===== config.mk =====
export PLATFORM = ihp-sg13g2
export DESIGN_NAME = montgomery_encode_flat
export DESIGN_NICKNAME = d
export VERILOG_FILES = /design/src/rtl/montgomery_encode_if.sv /design/src/rtl/montgomery_encode.sv /design/src/flat_wrapper.sv
export SDC_FILE = /design/constraint.sdc
export NUM_CORES = 1
export LEC_CHECK = 0
export BUFFER_PORTS_ARGS = -buffer_cell sg13g2_buf_2
export CAP_MARGIN = 25
export CORE_MARGIN = 20
export CORE_UTILIZATION = 58
export DETAILED_ROUTE_END_ITERATION = 8
export PLACE_DENSITY = 0.94
export SYNTH_ARGS = -nofsm -noshare
export SYNTH_HDL_FRONTEND = slang
export SYNTH_SLANG_ARGS = --single-unit

===== constraint.sdc =====
create_clock -name clk -period 1.9 [get_ports clk]
set_clock_uncertainty 0.05 [all_clocks]
set_input_delay 0.38 -clock clk [delete_from_list [all_inputs] [get_ports clk]]
set_output_delay 0.38 -clock clk [all_outputs]
set_load 0.03 [all_outputs]

===== src/rtl/montgomery_encode_if.sv =====
// Handshake bundle for montgomery_encode: operand request side and result side.
// MONT_ENC_ERR_EN adds the out_err result flag.
interface montgomery_encode_if #(
   parameter int DATA_WIDTH = 8
);
   logic                  in_valid;
   logic                  in_ready;
   logic [DATA_WIDTH-1:0] x;
   logic [DATA_WIDTH-1:0] modulant;
   logic [DATA_WIDTH-1:0] R_div_two;
   logic                  out_valid;
   logic                  out_ready;
   logic [DATA_WIDTH-1:0] out;
`ifdef MONT_ENC_ERR_EN
   logic                  out_err;
`endif

   modport master (
      output in_valid, x, modulant, R_div_two, out_ready,
      input  in_ready, out_valid, out
`ifdef MONT_ENC_ERR_EN
      , input out_err
`endif
   );

   modport slave (
      input  in_valid, x, modulant, R_div_two, out_ready,
      output in_ready, out_valid, out
`ifdef MONT_ENC_ERR_EN
      , output out_err
`endif
   );
endinterface


===== src/rtl/montgomery_encode.sv =====
// Montgomery-domain encoder: out = x*R mod n by repeated modular doubling, one per clock.
// MONT_ENC_ERR_EN enables input legality flagging on out_err (out forced to 0 on error).
//
// state  | meaning
// -------+-------------------------------------------------------------
// S_IDLE | in_ready=1, waiting for an operand
// S_RUN  | one modular doubling per cycle while cnt != 0
// S_DONE | out_valid=1, result held until out_ready
module montgomery_encode #(
   parameter int DATA_WIDTH = 8
) (
   input  logic                 clk,
   input  logic                 reset,
   montgomery_encode_if.slave   bus
);
   localparam int W = DATA_WIDTH;

   typedef enum logic [1:0] {S_IDLE, S_RUN, S_DONE} state_t;

   state_t         state_q, state_d;
   logic [W:0]     y_q, y_d;
   logic [W-1:0]   n_q, n_d;
   logic [W-1:0]   cnt_q, cnt_d;
   logic [W-1:0]   out_q, out_d;
`ifdef MONT_ENC_ERR_EN
   logic           err_q, err_d;
   logic           err_in;
`endif

   logic [W:0]     x_ext;
   logic [W:0]     m_ext;
   logic [W:0]     n_ext;
   logic [W:0]     y_load;
   logic [W:0]     y_dbl;
   logic [W:0]     y_dbl_red;

   // y stays below n after each step, so the shifted-out top bit is always zero
   assign x_ext     = {1'b0, bus.x};
   assign m_ext     = {1'b0, bus.modulant};
   assign n_ext     = {1'b0, n_q};
   assign y_load    = (x_ext >= m_ext) ? (x_ext - m_ext) : x_ext;
   assign y_dbl     = y_q << 1;
   assign y_dbl_red = (y_dbl >= n_ext) ? (y_dbl - n_ext) : y_dbl;

`ifdef MONT_ENC_ERR_EN
   assign err_in = (bus.modulant[0] == 1'b0) || (bus.modulant < W'(3)) ||
                   (bus.x >= bus.modulant);
`endif

   always_ff @(posedge clk) begin
      if (reset) begin
         state_q <= S_IDLE;
         y_q     <= '0;
         n_q     <= '0;
         cnt_q   <= '0;
         out_q   <= '0;
`ifdef MONT_ENC_ERR_EN
         err_q   <= 1'b0;
`endif
      end else begin
         state_q <= state_d;
         y_q     <= y_d;
         n_q     <= n_d;
         cnt_q   <= cnt_d;
         out_q   <= out_d;
`ifdef MONT_ENC_ERR_EN
         err_q   <= err_d;
`endif
      end
   end

   always_comb begin
      state_d = state_q;
      y_d     = y_q;
      n_d     = n_q;
      cnt_d   = cnt_q;
      out_d   = out_q;
`ifdef MONT_ENC_ERR_EN
      err_d   = err_q;
`endif
      case (state_q)
         S_IDLE: begin
            if (bus.in_valid) begin
               n_d     = bus.modulant;
               cnt_d   = bus.R_div_two;
               y_d     = y_load;
`ifdef MONT_ENC_ERR_EN
               err_d   = err_in;
`endif
               state_d = S_RUN;
            end
         end
         S_RUN: begin
            if (cnt_q != '0) begin
               y_d   = y_dbl_red;
               cnt_d = cnt_q >> 1;
            end else begin
`ifdef MONT_ENC_ERR_EN
               out_d = err_q ? '0 : y_q[W-1:0];
`else
               out_d = y_q[W-1:0];
`endif
               state_d = S_DONE;
            end
         end
         S_DONE: begin
            if (bus.out_ready) state_d = S_IDLE;
         end
         default: state_d = S_IDLE;
      endcase
   end

   assign bus.in_ready  = (state_q == S_IDLE);
   assign bus.out_valid = (state_q == S_DONE);
   assign bus.out       = out_q;
`ifdef MONT_ENC_ERR_EN
   assign bus.out_err   = err_q;
`endif

endmodule


===== src/flat_wrapper.sv =====
// flat-port wrapper written by rule: the top's interface ports become plain ports
module montgomery_encode_flat 
#(
   parameter int DATA_WIDTH = 8
)
  (clk, reset, bus_in_valid, bus_x, bus_modulant, bus_R_div_two, bus_out_ready, bus_in_ready, bus_out_valid, bus_out);
  montgomery_encode_if #(.DATA_WIDTH(DATA_WIDTH)) bus_i ();
  input  logic clk;
  input  logic reset;
  input wire logic [$bits(bus_i.in_valid)-1:0] bus_in_valid;
  input wire logic [$bits(bus_i.x)-1:0] bus_x;
  input wire logic [$bits(bus_i.modulant)-1:0] bus_modulant;
  input wire logic [$bits(bus_i.R_div_two)-1:0] bus_R_div_two;
  input wire logic [$bits(bus_i.out_ready)-1:0] bus_out_ready;
  output wire logic [$bits(bus_i.in_ready)-1:0] bus_in_ready;
  output wire logic [$bits(bus_i.out_valid)-1:0] bus_out_valid;
  output wire logic [$bits(bus_i.out)-1:0] bus_out;
  assign bus_i.in_valid = bus_in_valid;
  assign bus_i.x = bus_x;
  assign bus_i.modulant = bus_modulant;
  assign bus_i.R_div_two = bus_R_div_two;
  assign bus_i.out_ready = bus_out_ready;
  assign bus_in_ready = bus_i.in_ready;
  assign bus_out_valid = bus_i.out_valid;
  assign bus_out = bus_i.out;
  montgomery_encode #(.DATA_WIDTH(DATA_WIDTH)) u_core (.clk(clk), .reset(reset), .bus(bus_i));
endmodule

==> run metrics, run 1 <==
status finished, final reports clean; Psw 580.2 uW; Synth-to-Final Area Change 17.14%; count of cell types in the netlist 30; gr usage total 7.806%; sequential share of the synthesized area 38.19%; hold buffer count at CTS 0; Avg Inst Size Synth 13.72 sq um; setup violators final 0; leakage 149.2 nW; leading area contributor after synthesis dfrbpq_1; reg-to-reg startpoint u_core.n_q[0]; Gate power share 27.6%; fin util 71.11%; Crit path arrival time 1.85 ns; CP endpoint kind flip-flop; routed length per instance 21.42 um; max frequency 0.5611 GHz; max_cap viols 0; CTS Sinks 34; number of global-route vias before repair 2370; CTS tree built; Primary FF master, synth dfrbpq_1; Final ANT Viol Nets 0; Core Box Area 7185 sq um; Die W 126.7 um; Synth Instances 318; routability congestion estimate 0.5384; Critical Path Most Common Cell a221oi_1; Critical Path Source u_core.n_q[0]; switching share of power 28.00%; Metal2 Wirelength 4.422 mm; grt total ovfl 0; Final Hold Viols 0; dpl ws -0.01082 ns; pwr/cell area 405.6 nW/um^2; Metal3 wire length 3.891 mm; Max VDD drop 0.004710 V; root buffer cell buf_4; DRT Pass-1 Iters 4; dpl cells 390; Synth top area share 38.19%; layout cell share with drive strength beyond 1 13.02%; # Taps 0; Clk Latency, worst-skew pair 0.23 ns; die height 126.7 um; FF-to-FF End u_core.y_q[2]; initial antenna violation count 0; Final TNS setup 0 ns; deepest clock path buffer count 2; slowest CP cell dfrbpq_1; Rel. slew slack 87.66%; synthesized area 4362 sq um; final worst slack 0.1179 ns; fillcell total 377; Remaining DRCs 0; ANT cells 0; final cell count without fillers 407; total power 2.072 mW; Req. time, crit path 1.96 ns; register share of total power 54.7%; pin count of the biggest net entering global routing 9; Placed Area 4919 sq um; first-pass GRT wire length 14.03 mm; # rows 22; clock slew at reported path FFs 0.04 ns; nets@finish 431; min Tclk post-route 1.782 ns; Multi-input gate area 2493 sq um; Fin Hold WS 0.2478 ns; most common cell in the synthesized netlist nand2_1; # H-tree levels 3; DR iter-0 viols 128; drt via density 5.887; Internal Power 1.492 mW; die area 16060 sq um; routed wl Metal4 402 um; top post-synthesis cells by count nand2_1 (54), a21oi_1 (36), dfrbpq_1 (34); yosys warns 1; io pins 38; Port Buffers 37; ranking of synthesized cells by area dfrbpq_1 (38%), nand2_1 (9.0%), a21oi_1 (7.5%), nor2b_1 (4.6%), nor2_1 (3.3%); total clock buffers created by CTS 9; Detailed Route WL 8.717 mm; Worst Hold Endpoint u_core.y_q[5]; CP Class reg2reg; Initial Utilization 60.71%; Crit Path Max Fanout 5; fin crit share 93.80%; dpl hpwl 6.954 mm; Clock Power Share 17.7%; max-fanout violation count 0; hold depth 2; post-route cell area 5109 sq um; R2R setup slack 0.12 ns; CP cell instances nand2b_1 -> nand4_1 -> buf_2 -> a221oi_1 -> nor3_2 -> buf_1 -> nand3b_1 -> o21ai_1 -> a221oi_1 -> a21o_1; Hold Path Class reg2reg; Slew Limit Fails 0; via count 2396; hold path start u_core.y_q[5]; Worst Max-Slew Pin Slew 0.3095 ns; CP max stage delay 0.24 ns; r2r worst-path depth 10; Yosys reg bits 34; sequential cell area 1666 sq um; Critical Path Source Type flip-flop
==> sequential cells by signal (all words and copies together) (netlist names) <==
name	flops
u_core.state_q	2
u_core.cnt_q	8
u_core.n_q	8
u_core.bus.out	8
u_core.y_q	8
==> power groups by stage <==
stage	registers, mW	logic (mW)	clock network (mW)
floorplan	1.13	0.426	0
detailed placement	1.14	0.551	0
finish	1.13	0.573	0.366
CTS	1.13	0.554	0.376
global placement	1.14	0.534	0
global route	1.14	0.628	0.403
==> critical path: cells and delay by family, from the launching register on <==
family | cells | cell delay [ns]
flops | 1 | 0.24
simple gates | 4 | 0.50
compound gates | 4 | 0.65
buf+inv | 2 | 0.24
==> per-layer routing <==
| metal | vias to the layer above | share of wire (%) | track usage (%) |
|---|---|---|---|
| Metal1 | 1272 | - | - |
| Metal2 | 1030 | 51 | 19.73 |
| Metal3 | 94 | 45 | 12.35 |
| Metal4 | 0 | 4.6 | 0.08942 |
| Metal5 | - | 0 | 0 |
==> cell families after synthesis <==
logic type / Yosys count / share of synthesized area (%)
buffers and inverters: 27 / 4.742
AND/OR/NAND/NOR: 163 / 32.78
AO/OA/AOI/OAI: 71 / 16.38
multiplexers: 5 / 2.080
other: 1 / 0.1664
flip-flops: 34 / 38.19
XOR/XNOR: 17 / 5.658
==> worst max path at each step <==
| stage | to | slack (ns) |
|---|---|---|
| finish | u_core.y_q[2] | 0.12 |
| global route | u_core.y_q[2] | -0.02 |
| CTS | u_core.y_q[2] | 0.09 |
| detailed placement | u_core.y_q[5] | -0.01 |
| global placement | u_core.y_q[5] | 0.09 |
| floorplan | u_core.y_q[5] | 0.27 |
==> layout by cell type (no fill, tap or decap), drive strengths merged <==
| master | count |
|---|---|
| nand3 | 13 |
| nor2 | 20 |
| and2 | 2 |
| nand2 | 54 |
| inv | 19 |
| dfrbpq | 34 |
| tiehi | 34 |
| o21ai | 16 |
| or2 | 6 |
| a221oi | 8 |
| a21o | 4 |
| nor4 | 6 |
| and3 | 2 |
| mux2 | 5 |
| a22oi | 7 |
| xnor2 | 10 |
| xor2 | 7 |
| nand2b | 14 |
| nand3b | 5 |
| nand4 | 9 |
| buf | 64 |
| nor3 | 7 |
| a21oi | 36 |
| or4 | 3 |
| nor2b | 22 |
==> area by class of cell <==
cell class                 instances  share of cell area [%]
inverter                          13                   1.385
tie                               34                   4.830
multi-input combinational        256                   48.79
timing repair buffer              55                   9.197
clock buffer                       9                   2.557
sequential                        34                   32.60
clock inverter                     6                  0.6392
==> repair_timing <==
action,CTS,global route
setup endpoints to repair,0,4
setup buffers,0,2
endpoints found under the hold margin,0,0
resized for setup,0,2
No activity file was read; power rests on OpenSTA's default activity.
==> inputs of run 2 (changes only) <==
--- a/config.mk
+++ b/config.mk
@@ -10,6 +10,7 @@
 export CORE_MARGIN = 20
 export CORE_UTILIZATION = 58
 export DETAILED_ROUTE_END_ITERATION = 8
+export GPL_TIMING_DRIVEN = 0
 export PLACE_DENSITY = 0.94
 export SYNTH_ARGS = -nofsm -noshare
 export SYNTH_HDL_FRONTEND = slang
==> run metrics, run 2 (synthesis gave the netlist of run 1 again) <==
number of global-route vias before repair 2403 (+1.4%); CTS tree built; Initial Utilization 60.71% (unchanged); Slew Limit Fails 0 (unchanged); io pins 38 (unchanged); Detailed Route WL 9.500 mm (+9.0%); Rel. slew slack 89.77% (+2.1 points); CP Class reg2reg; max-fanout violation count 0 (unchanged); # rows 22 (unchanged); die height 126.7 um (unchanged); die area 16060 sq um (unchanged); max frequency 0.5493 GHz (-2.1%); Metal2 Wirelength 4.950 mm (+12%); layout cell share with drive strength beyond 1 13.27% (+0.25 points); Placed Area 5031 sq um (+2.3%); CP endpoint kind flip-flop; Clk Latency, worst-skew pair 0.23 ns (about the same); gr usage total 8.384% (+0.58 points); Final TNS setup 0 ns (unchanged); Die W 126.7 um (unchanged); DR iter-0 viols 171 (+34%); nets@finish 446 (+3.5%); total clock buffers created by CTS 9 (unchanged); Synth-to-Final Area Change 20.42%; min Tclk post-route 1.820 ns (+0.03831 ns); ANT cells 0 (unchanged); drt via density 6.014 (+2.2%); status finished, final reports clean; fillcell total 354 (-6.1%); routability congestion estimate 0.5066 (-5.9%); Critical Path Source Type flip-flop; Core Box Area 7185 sq um (unchanged); # Taps 0 (unchanged); fin crit share 95.81% (+2.0 points); max_cap viols 0 (unchanged); dpl hpwl 7.464 mm (+7.3%); Metal3 wire length 3.931 mm (+1.0%); grt total ovfl 0 (unchanged); CTS Sinks 34 (unchanged); post-route cell area 5253 sq um (+2.8%); initial antenna violation count 0 (unchanged); pin count of the biggest net entering global routing 9 (unchanged); sequential cell area 1666 sq um (unchanged); Max VDD drop 0.005083 V (+7.9%); setup violators final 0 (unchanged); Port Buffers 37 (unchanged); Multi-input gate area 2489 sq um (-0.15%); commonest cells after routing, fill and taps aside nand2_1 (54), buf_2 (39), a21oi_1 (36), dfrbpq_1 (34), tiehi (34); root buffer cell buf_4; pwr/cell area 403.8 nW/um^2 (-0.44%); Hold Path Class in2reg; first-pass GRT wire length 14.91 mm (+6.3%); DRT Pass-1 Iters 4 (unchanged); routed length per instance 22.51 um (+5.1%); Final Hold Viols 0 (unchanged); Crit path arrival time 1.88 ns (+0.03 ns); deepest clock path buffer count 2 (unchanged); commonest non-fill, non-tap cell in the layout nand2_1; Final ANT Viol Nets 0 (unchanged); leakage 144.5 nW (-3.2%); routed wl Metal4 602 um (+50%); via count 2538 (+5.9%); Worst Max-Slew Pin Slew 0.2566 ns (-0.05293 ns); # H-tree levels 3 (unchanged); Remaining DRCs 0 (unchanged); Req. time, crit path 1.96 ns (about the same); Crit Path Max Fanout 8 (+3); clock slew at reported path FFs 0.04 ns (about the same)
run 2: final cells by class:
class	count	area share, %
clock inverters	6	0.6218
plain buffers	14	2.591
inverters	13	1.347
flip-flops and latches	34	31.71
multi-input cells	256	47.39
repair buffers	56	9.154
tie cells	34	4.698
clock buffers	9	2.487
run 2: power by group:
group | internal [mW] | switching, mW | total [mW]
Sequential | 1.08 | 0.0529 | 1.13
Combinational | 0.263 | 0.370 | 0.633
Clock | 0.183 | 0.177 | 0.360
run 2: path summary, 6_finish.rpt:
path,startpoint,end,slack (ns),cells past startpoint
setup reg to reg,u_core.y_q[2],u_core.y_q[1],0.08,11
setup / recovery,u_core.y_q[2],u_core.y_q[1],0.08,11
hold reg to reg,u_core.y_q[5],u_core.y_q[5],0.28,2
hold / removal,bus_R_div_two[7],u_core.cnt_q[7],0.27,3
run 2: metal layers:
layer / track usage, % / share of wire, % / up-vias
Metal5: 0 / 0.16 / -
Metal4: 0 / 6.3 / 2
Metal3: 11.95 / 41 / 108
Metal2: 23.04 / 52 / 1127
Metal1: - / - / 1301
run 2: repair_timing:
| item | 4_1_cts | 5_1_grt |
|---|---|---|
| gates resized for setup | 0 | 1 |
| setup buffers | 0 | 6 |
| setup endpoints to repair | 0 | 5 |
| endpoints found under the hold margin | 0 | 0 |
| hold buffers | 0 | 0 |
run 2: through the flow:
step | total power [mW] | std cells | worst slack, ns | util [%] | hold WS (ns)
2_1_floorplan | 1.553 | 351 | 0.2740 | - | 0.2200
3_3_place_gp | 1.678 | 388 | -0.01283 | 68.71 | 0.2484
3_5_place_dp | 1.729 | 401 | -0.09091 | 70.03 | 0.2630
4_1_cts | 2.089 | 416 | 0.004287 | 72.30 | 0.2645
5_1_grt | 2.223 | 422 | -0.009620 | 73.11 | 0.2755
6_report | 2.121 | 422 | 0.07957 | 73.11 | 0.2711
run 2: worst max-delay path: stages (launching register included):
cell and delay [ns]:
dfrbpq_1 0.18, buf_2 0.08, buf_1 0.17, nand2b_1 0.09, o21ai_1 0.19, a221oi_1 0.11
nor3_2 0.20, o21ai_1 0.19, a21oi_1 0.17, xor2_1 0.09, a22oi_1 0.10, nand3b_1 0.09
==> inputs of run 3 (changes only) <==
--- a/config.mk
+++ b/config.mk
@@ -7,10 +7,10 @@
 export LEC_CHECK = 0
 export BUFFER_PORTS_ARGS = -buffer_cell sg13g2_buf_2
 export CAP_MARGIN = 25
+export CORE_ASPECT_RATIO = 0.75
 export CORE_MARGIN = 20
 export CORE_UTILIZATION = 58
 export DETAILED_ROUTE_END_ITERATION = 8
-export GPL_TIMING_DRIVEN = 0
 export PLACE_DENSITY = 0.94
 export SYNTH_ARGS = -nofsm -noshare
 export SYNTH_HDL_FRONTEND = slang
==> run metrics, run 3 (synthesis gave the netlist of run 1 again) <==
drt via density 5.846 (-2.8%); Synth-to-Final Area Change 17.30%; Remaining DRCs 0 (unchanged); Port Buffers 37 (unchanged); via count 2391 (-5.8%); ANT cells 0 (unchanged); reg-to-reg startpoint u_core.n_q[0]; max-fanout violation count 0 (unchanged); grt Metal3 use 12.90% (+0.95 points); # Taps 0 (unchanged); first-pass GRT wire length 13.96 mm (-6.4%); routability congestion estimate 0.5349 (+5.6%); fin util 71.36% (-1.7 points); grt peak-use layer Metal2; R2R setup slack 0.14 ns (+0.06 ns); fin crit share 92.73% (-3.1 points); gr usage total 7.706% (-0.68 points); status finished, final reports clean; total clock buffers created by CTS 9 (unchanged); Detailed Route WL 8.815 mm (-7.2%); Req. time, crit path 1.95 ns (about the same); Crit Path Max Fanout 5 (-3); dpl hpwl 7.287 mm (-2.4%); min Tclk post-route 1.762 ns (-0.05857 ns); nets@finish 433 (-2.9%); pin count of the biggest net entering global routing 9 (unchanged); GR Metal4 Demand/Resource 0.06127% (+0.061 points); Core Box Area 7171 sq um (-0.20%); commonest non-fill, non-tap cell in the layout nand2_1; Final ANT Viol Nets 0 (unchanged); Metal2 usage 18.72% (-4.3 points); commonest cells after routing, fill and taps aside nand2_1 (54), buf_2 (37), a21oi_1 (36), dfrbpq_1 (34), tiehi (34); hold depth 2 (-1); CP max stage delay 0.26 ns (+0.06 ns); CP Class reg2reg; slowest CP cell a221oi_1; Slew Limit Fails 0 (unchanged); CTS Sinks 34 (unchanged); # H-tree levels 3 (unchanged); Buf+Inv Stages, Crit Path 0 (-2); FF-to-FF End u_core.y_q[1]; initial antenna violation count 0 (unchanged); Max VDD drop 0.005540 V (+9.0%); # rows 19 (-14%); Final TNS setup 0 ns (unchanged); pwr/cell area 402.4 nW/um^2 (-0.36%); dpl cells 394 (-1.7%); leakage 152.4 nW (+5.4%); max_cap viols 0 (unchanged); CP endpoint kind flip-flop; Initial Utilization 60.83% (+0.12 points); total power 2.059 mW (-2.9%); number of global-route vias before repair 2365 (-1.6%); max frequency 0.5676 GHz (+3.3%); final cell count without fillers 409 (-3.1%); RSZ-0062 raised after global routing false; Crit path arrival time 1.81 ns (-0.07 ns); clock slew at reported path FFs 0.04 ns (about the same); layout cell share with drive strength beyond 1 12.22% (-1.0 points); Largest delay share family, worst path compound AO/OA/AOI/OAI gates; CTS tree built; dpl ws -0.002240 ns (+0.08867 ns); Worst Max-Slew Pin Slew 0.2731 ns (+0.01648 ns); hold buffer count at CTS 0 (unchanged); die height 115.1 um (-9.2%); Rel. slew slack 89.11% (-0.66 points); DRT Pass-1 Iters 4 (unchanged); DR iter-0 viols 198 (+16%); die area 16130 sq um (+0.45%); CP cell instances or2_2 -> nand4_1 -> a221oi_1 -> nor3_2 -> o21ai_1 -> a21oi_1 -> xor2_1 -> a22oi_1 -> nand3b_1; Hold Path Class reg2reg; Clk Latency, worst-skew pair 0.23 ns (about the same); hold path start u_core.y_q[5]; Final Hold Viols 0 (unchanged); final worst slack 0.1381 ns (+0.05857 ns); io pins 38 (unchanged); Die W 140.1 um (+11%); deepest clock path buffer count 2 (unchanged); Worst Hold Endpoint u_core.y_q[5]; grt total ovfl 0 (unchanged); setup violators final 0 (unchanged); r2r worst-path depth 9 (-2); Critical Path Source Type flip-flop; root buffer cell buf_4; routed length per instance 21.55 um (-4.3%)
run 3: cell count changes in the layout (fill, tap and decap cells not counted), sizes merged:
cell  before  now
buf       79   66
run 3: report_power, final:
group	internal [mW]	total, mW	switching [mW]
logic	0.231	0.567	0.336
clock network	0.183	0.356	0.173
registers	1.08	1.14	0.0600
total	1.49	2.06	0.569
run 3: cell type report:
class	instances	area, sq um
multi-input combinational	256	2489
fill	354	2054
sequential	34	1666
timing repair buffer	57	480.8
tie	34	246.8
clock buffer	9	130.6
inverter	13	70.76
clock inverter	6	32.66
run 3: worst max path at each step:
| stage | startpoint | to | slack, ns | depth (start not counted) |
|---|---|---|---|---|
| floorplan | bus_modulant[0] | u_core.y_q[5] | 0.27 | 9 |
| global placement | bus_modulant[1] | u_core.y_q[5] | 0.11 | 10 |
| detailed placement | bus_modulant[1] | u_core.y_q[5] | -0.002 | 10 |
| CTS | u_core.y_q[1] | u_core.y_q[4] | 0.14 | 10 |
| global route | u_core.n_q[0] | u_core.y_q[1] | 0.03 | 9 |
| finish | u_core.n_q[0] | u_core.y_q[1] | 0.14 | 9 |
run 3: worst min-delay path: stages, from the launching register on:
cell	delay, ns
dfrbpq_1	0.18
nand2_1	0.04
o21ai_1	0.04
run 3: timing repair:
action	4_1_cts	5_1_grt
setup buffers	0	0
setup endpoints to repair	0	1
gates resized for setup	0	1
run 3: layer usage:
metal	share of wire, %	up-vias	wire length (um)
Metal2	47	1021	4163
Metal5	0	-	0
Metal1	-	1272	-
Metal4	5.2	0	455
Metal3	48	98	4196
run 3: per-stage QoR:
stage / instance area, sq um / hold slack [ns]
finish: 5117 / 0.2471
CTS: 5109 / 0.2484
detailed placement: 4946 / 0.2366
floorplan: 4601 / 0.2200
global placement: 4946 / 0.2366
global route: 5117 / 0.2668
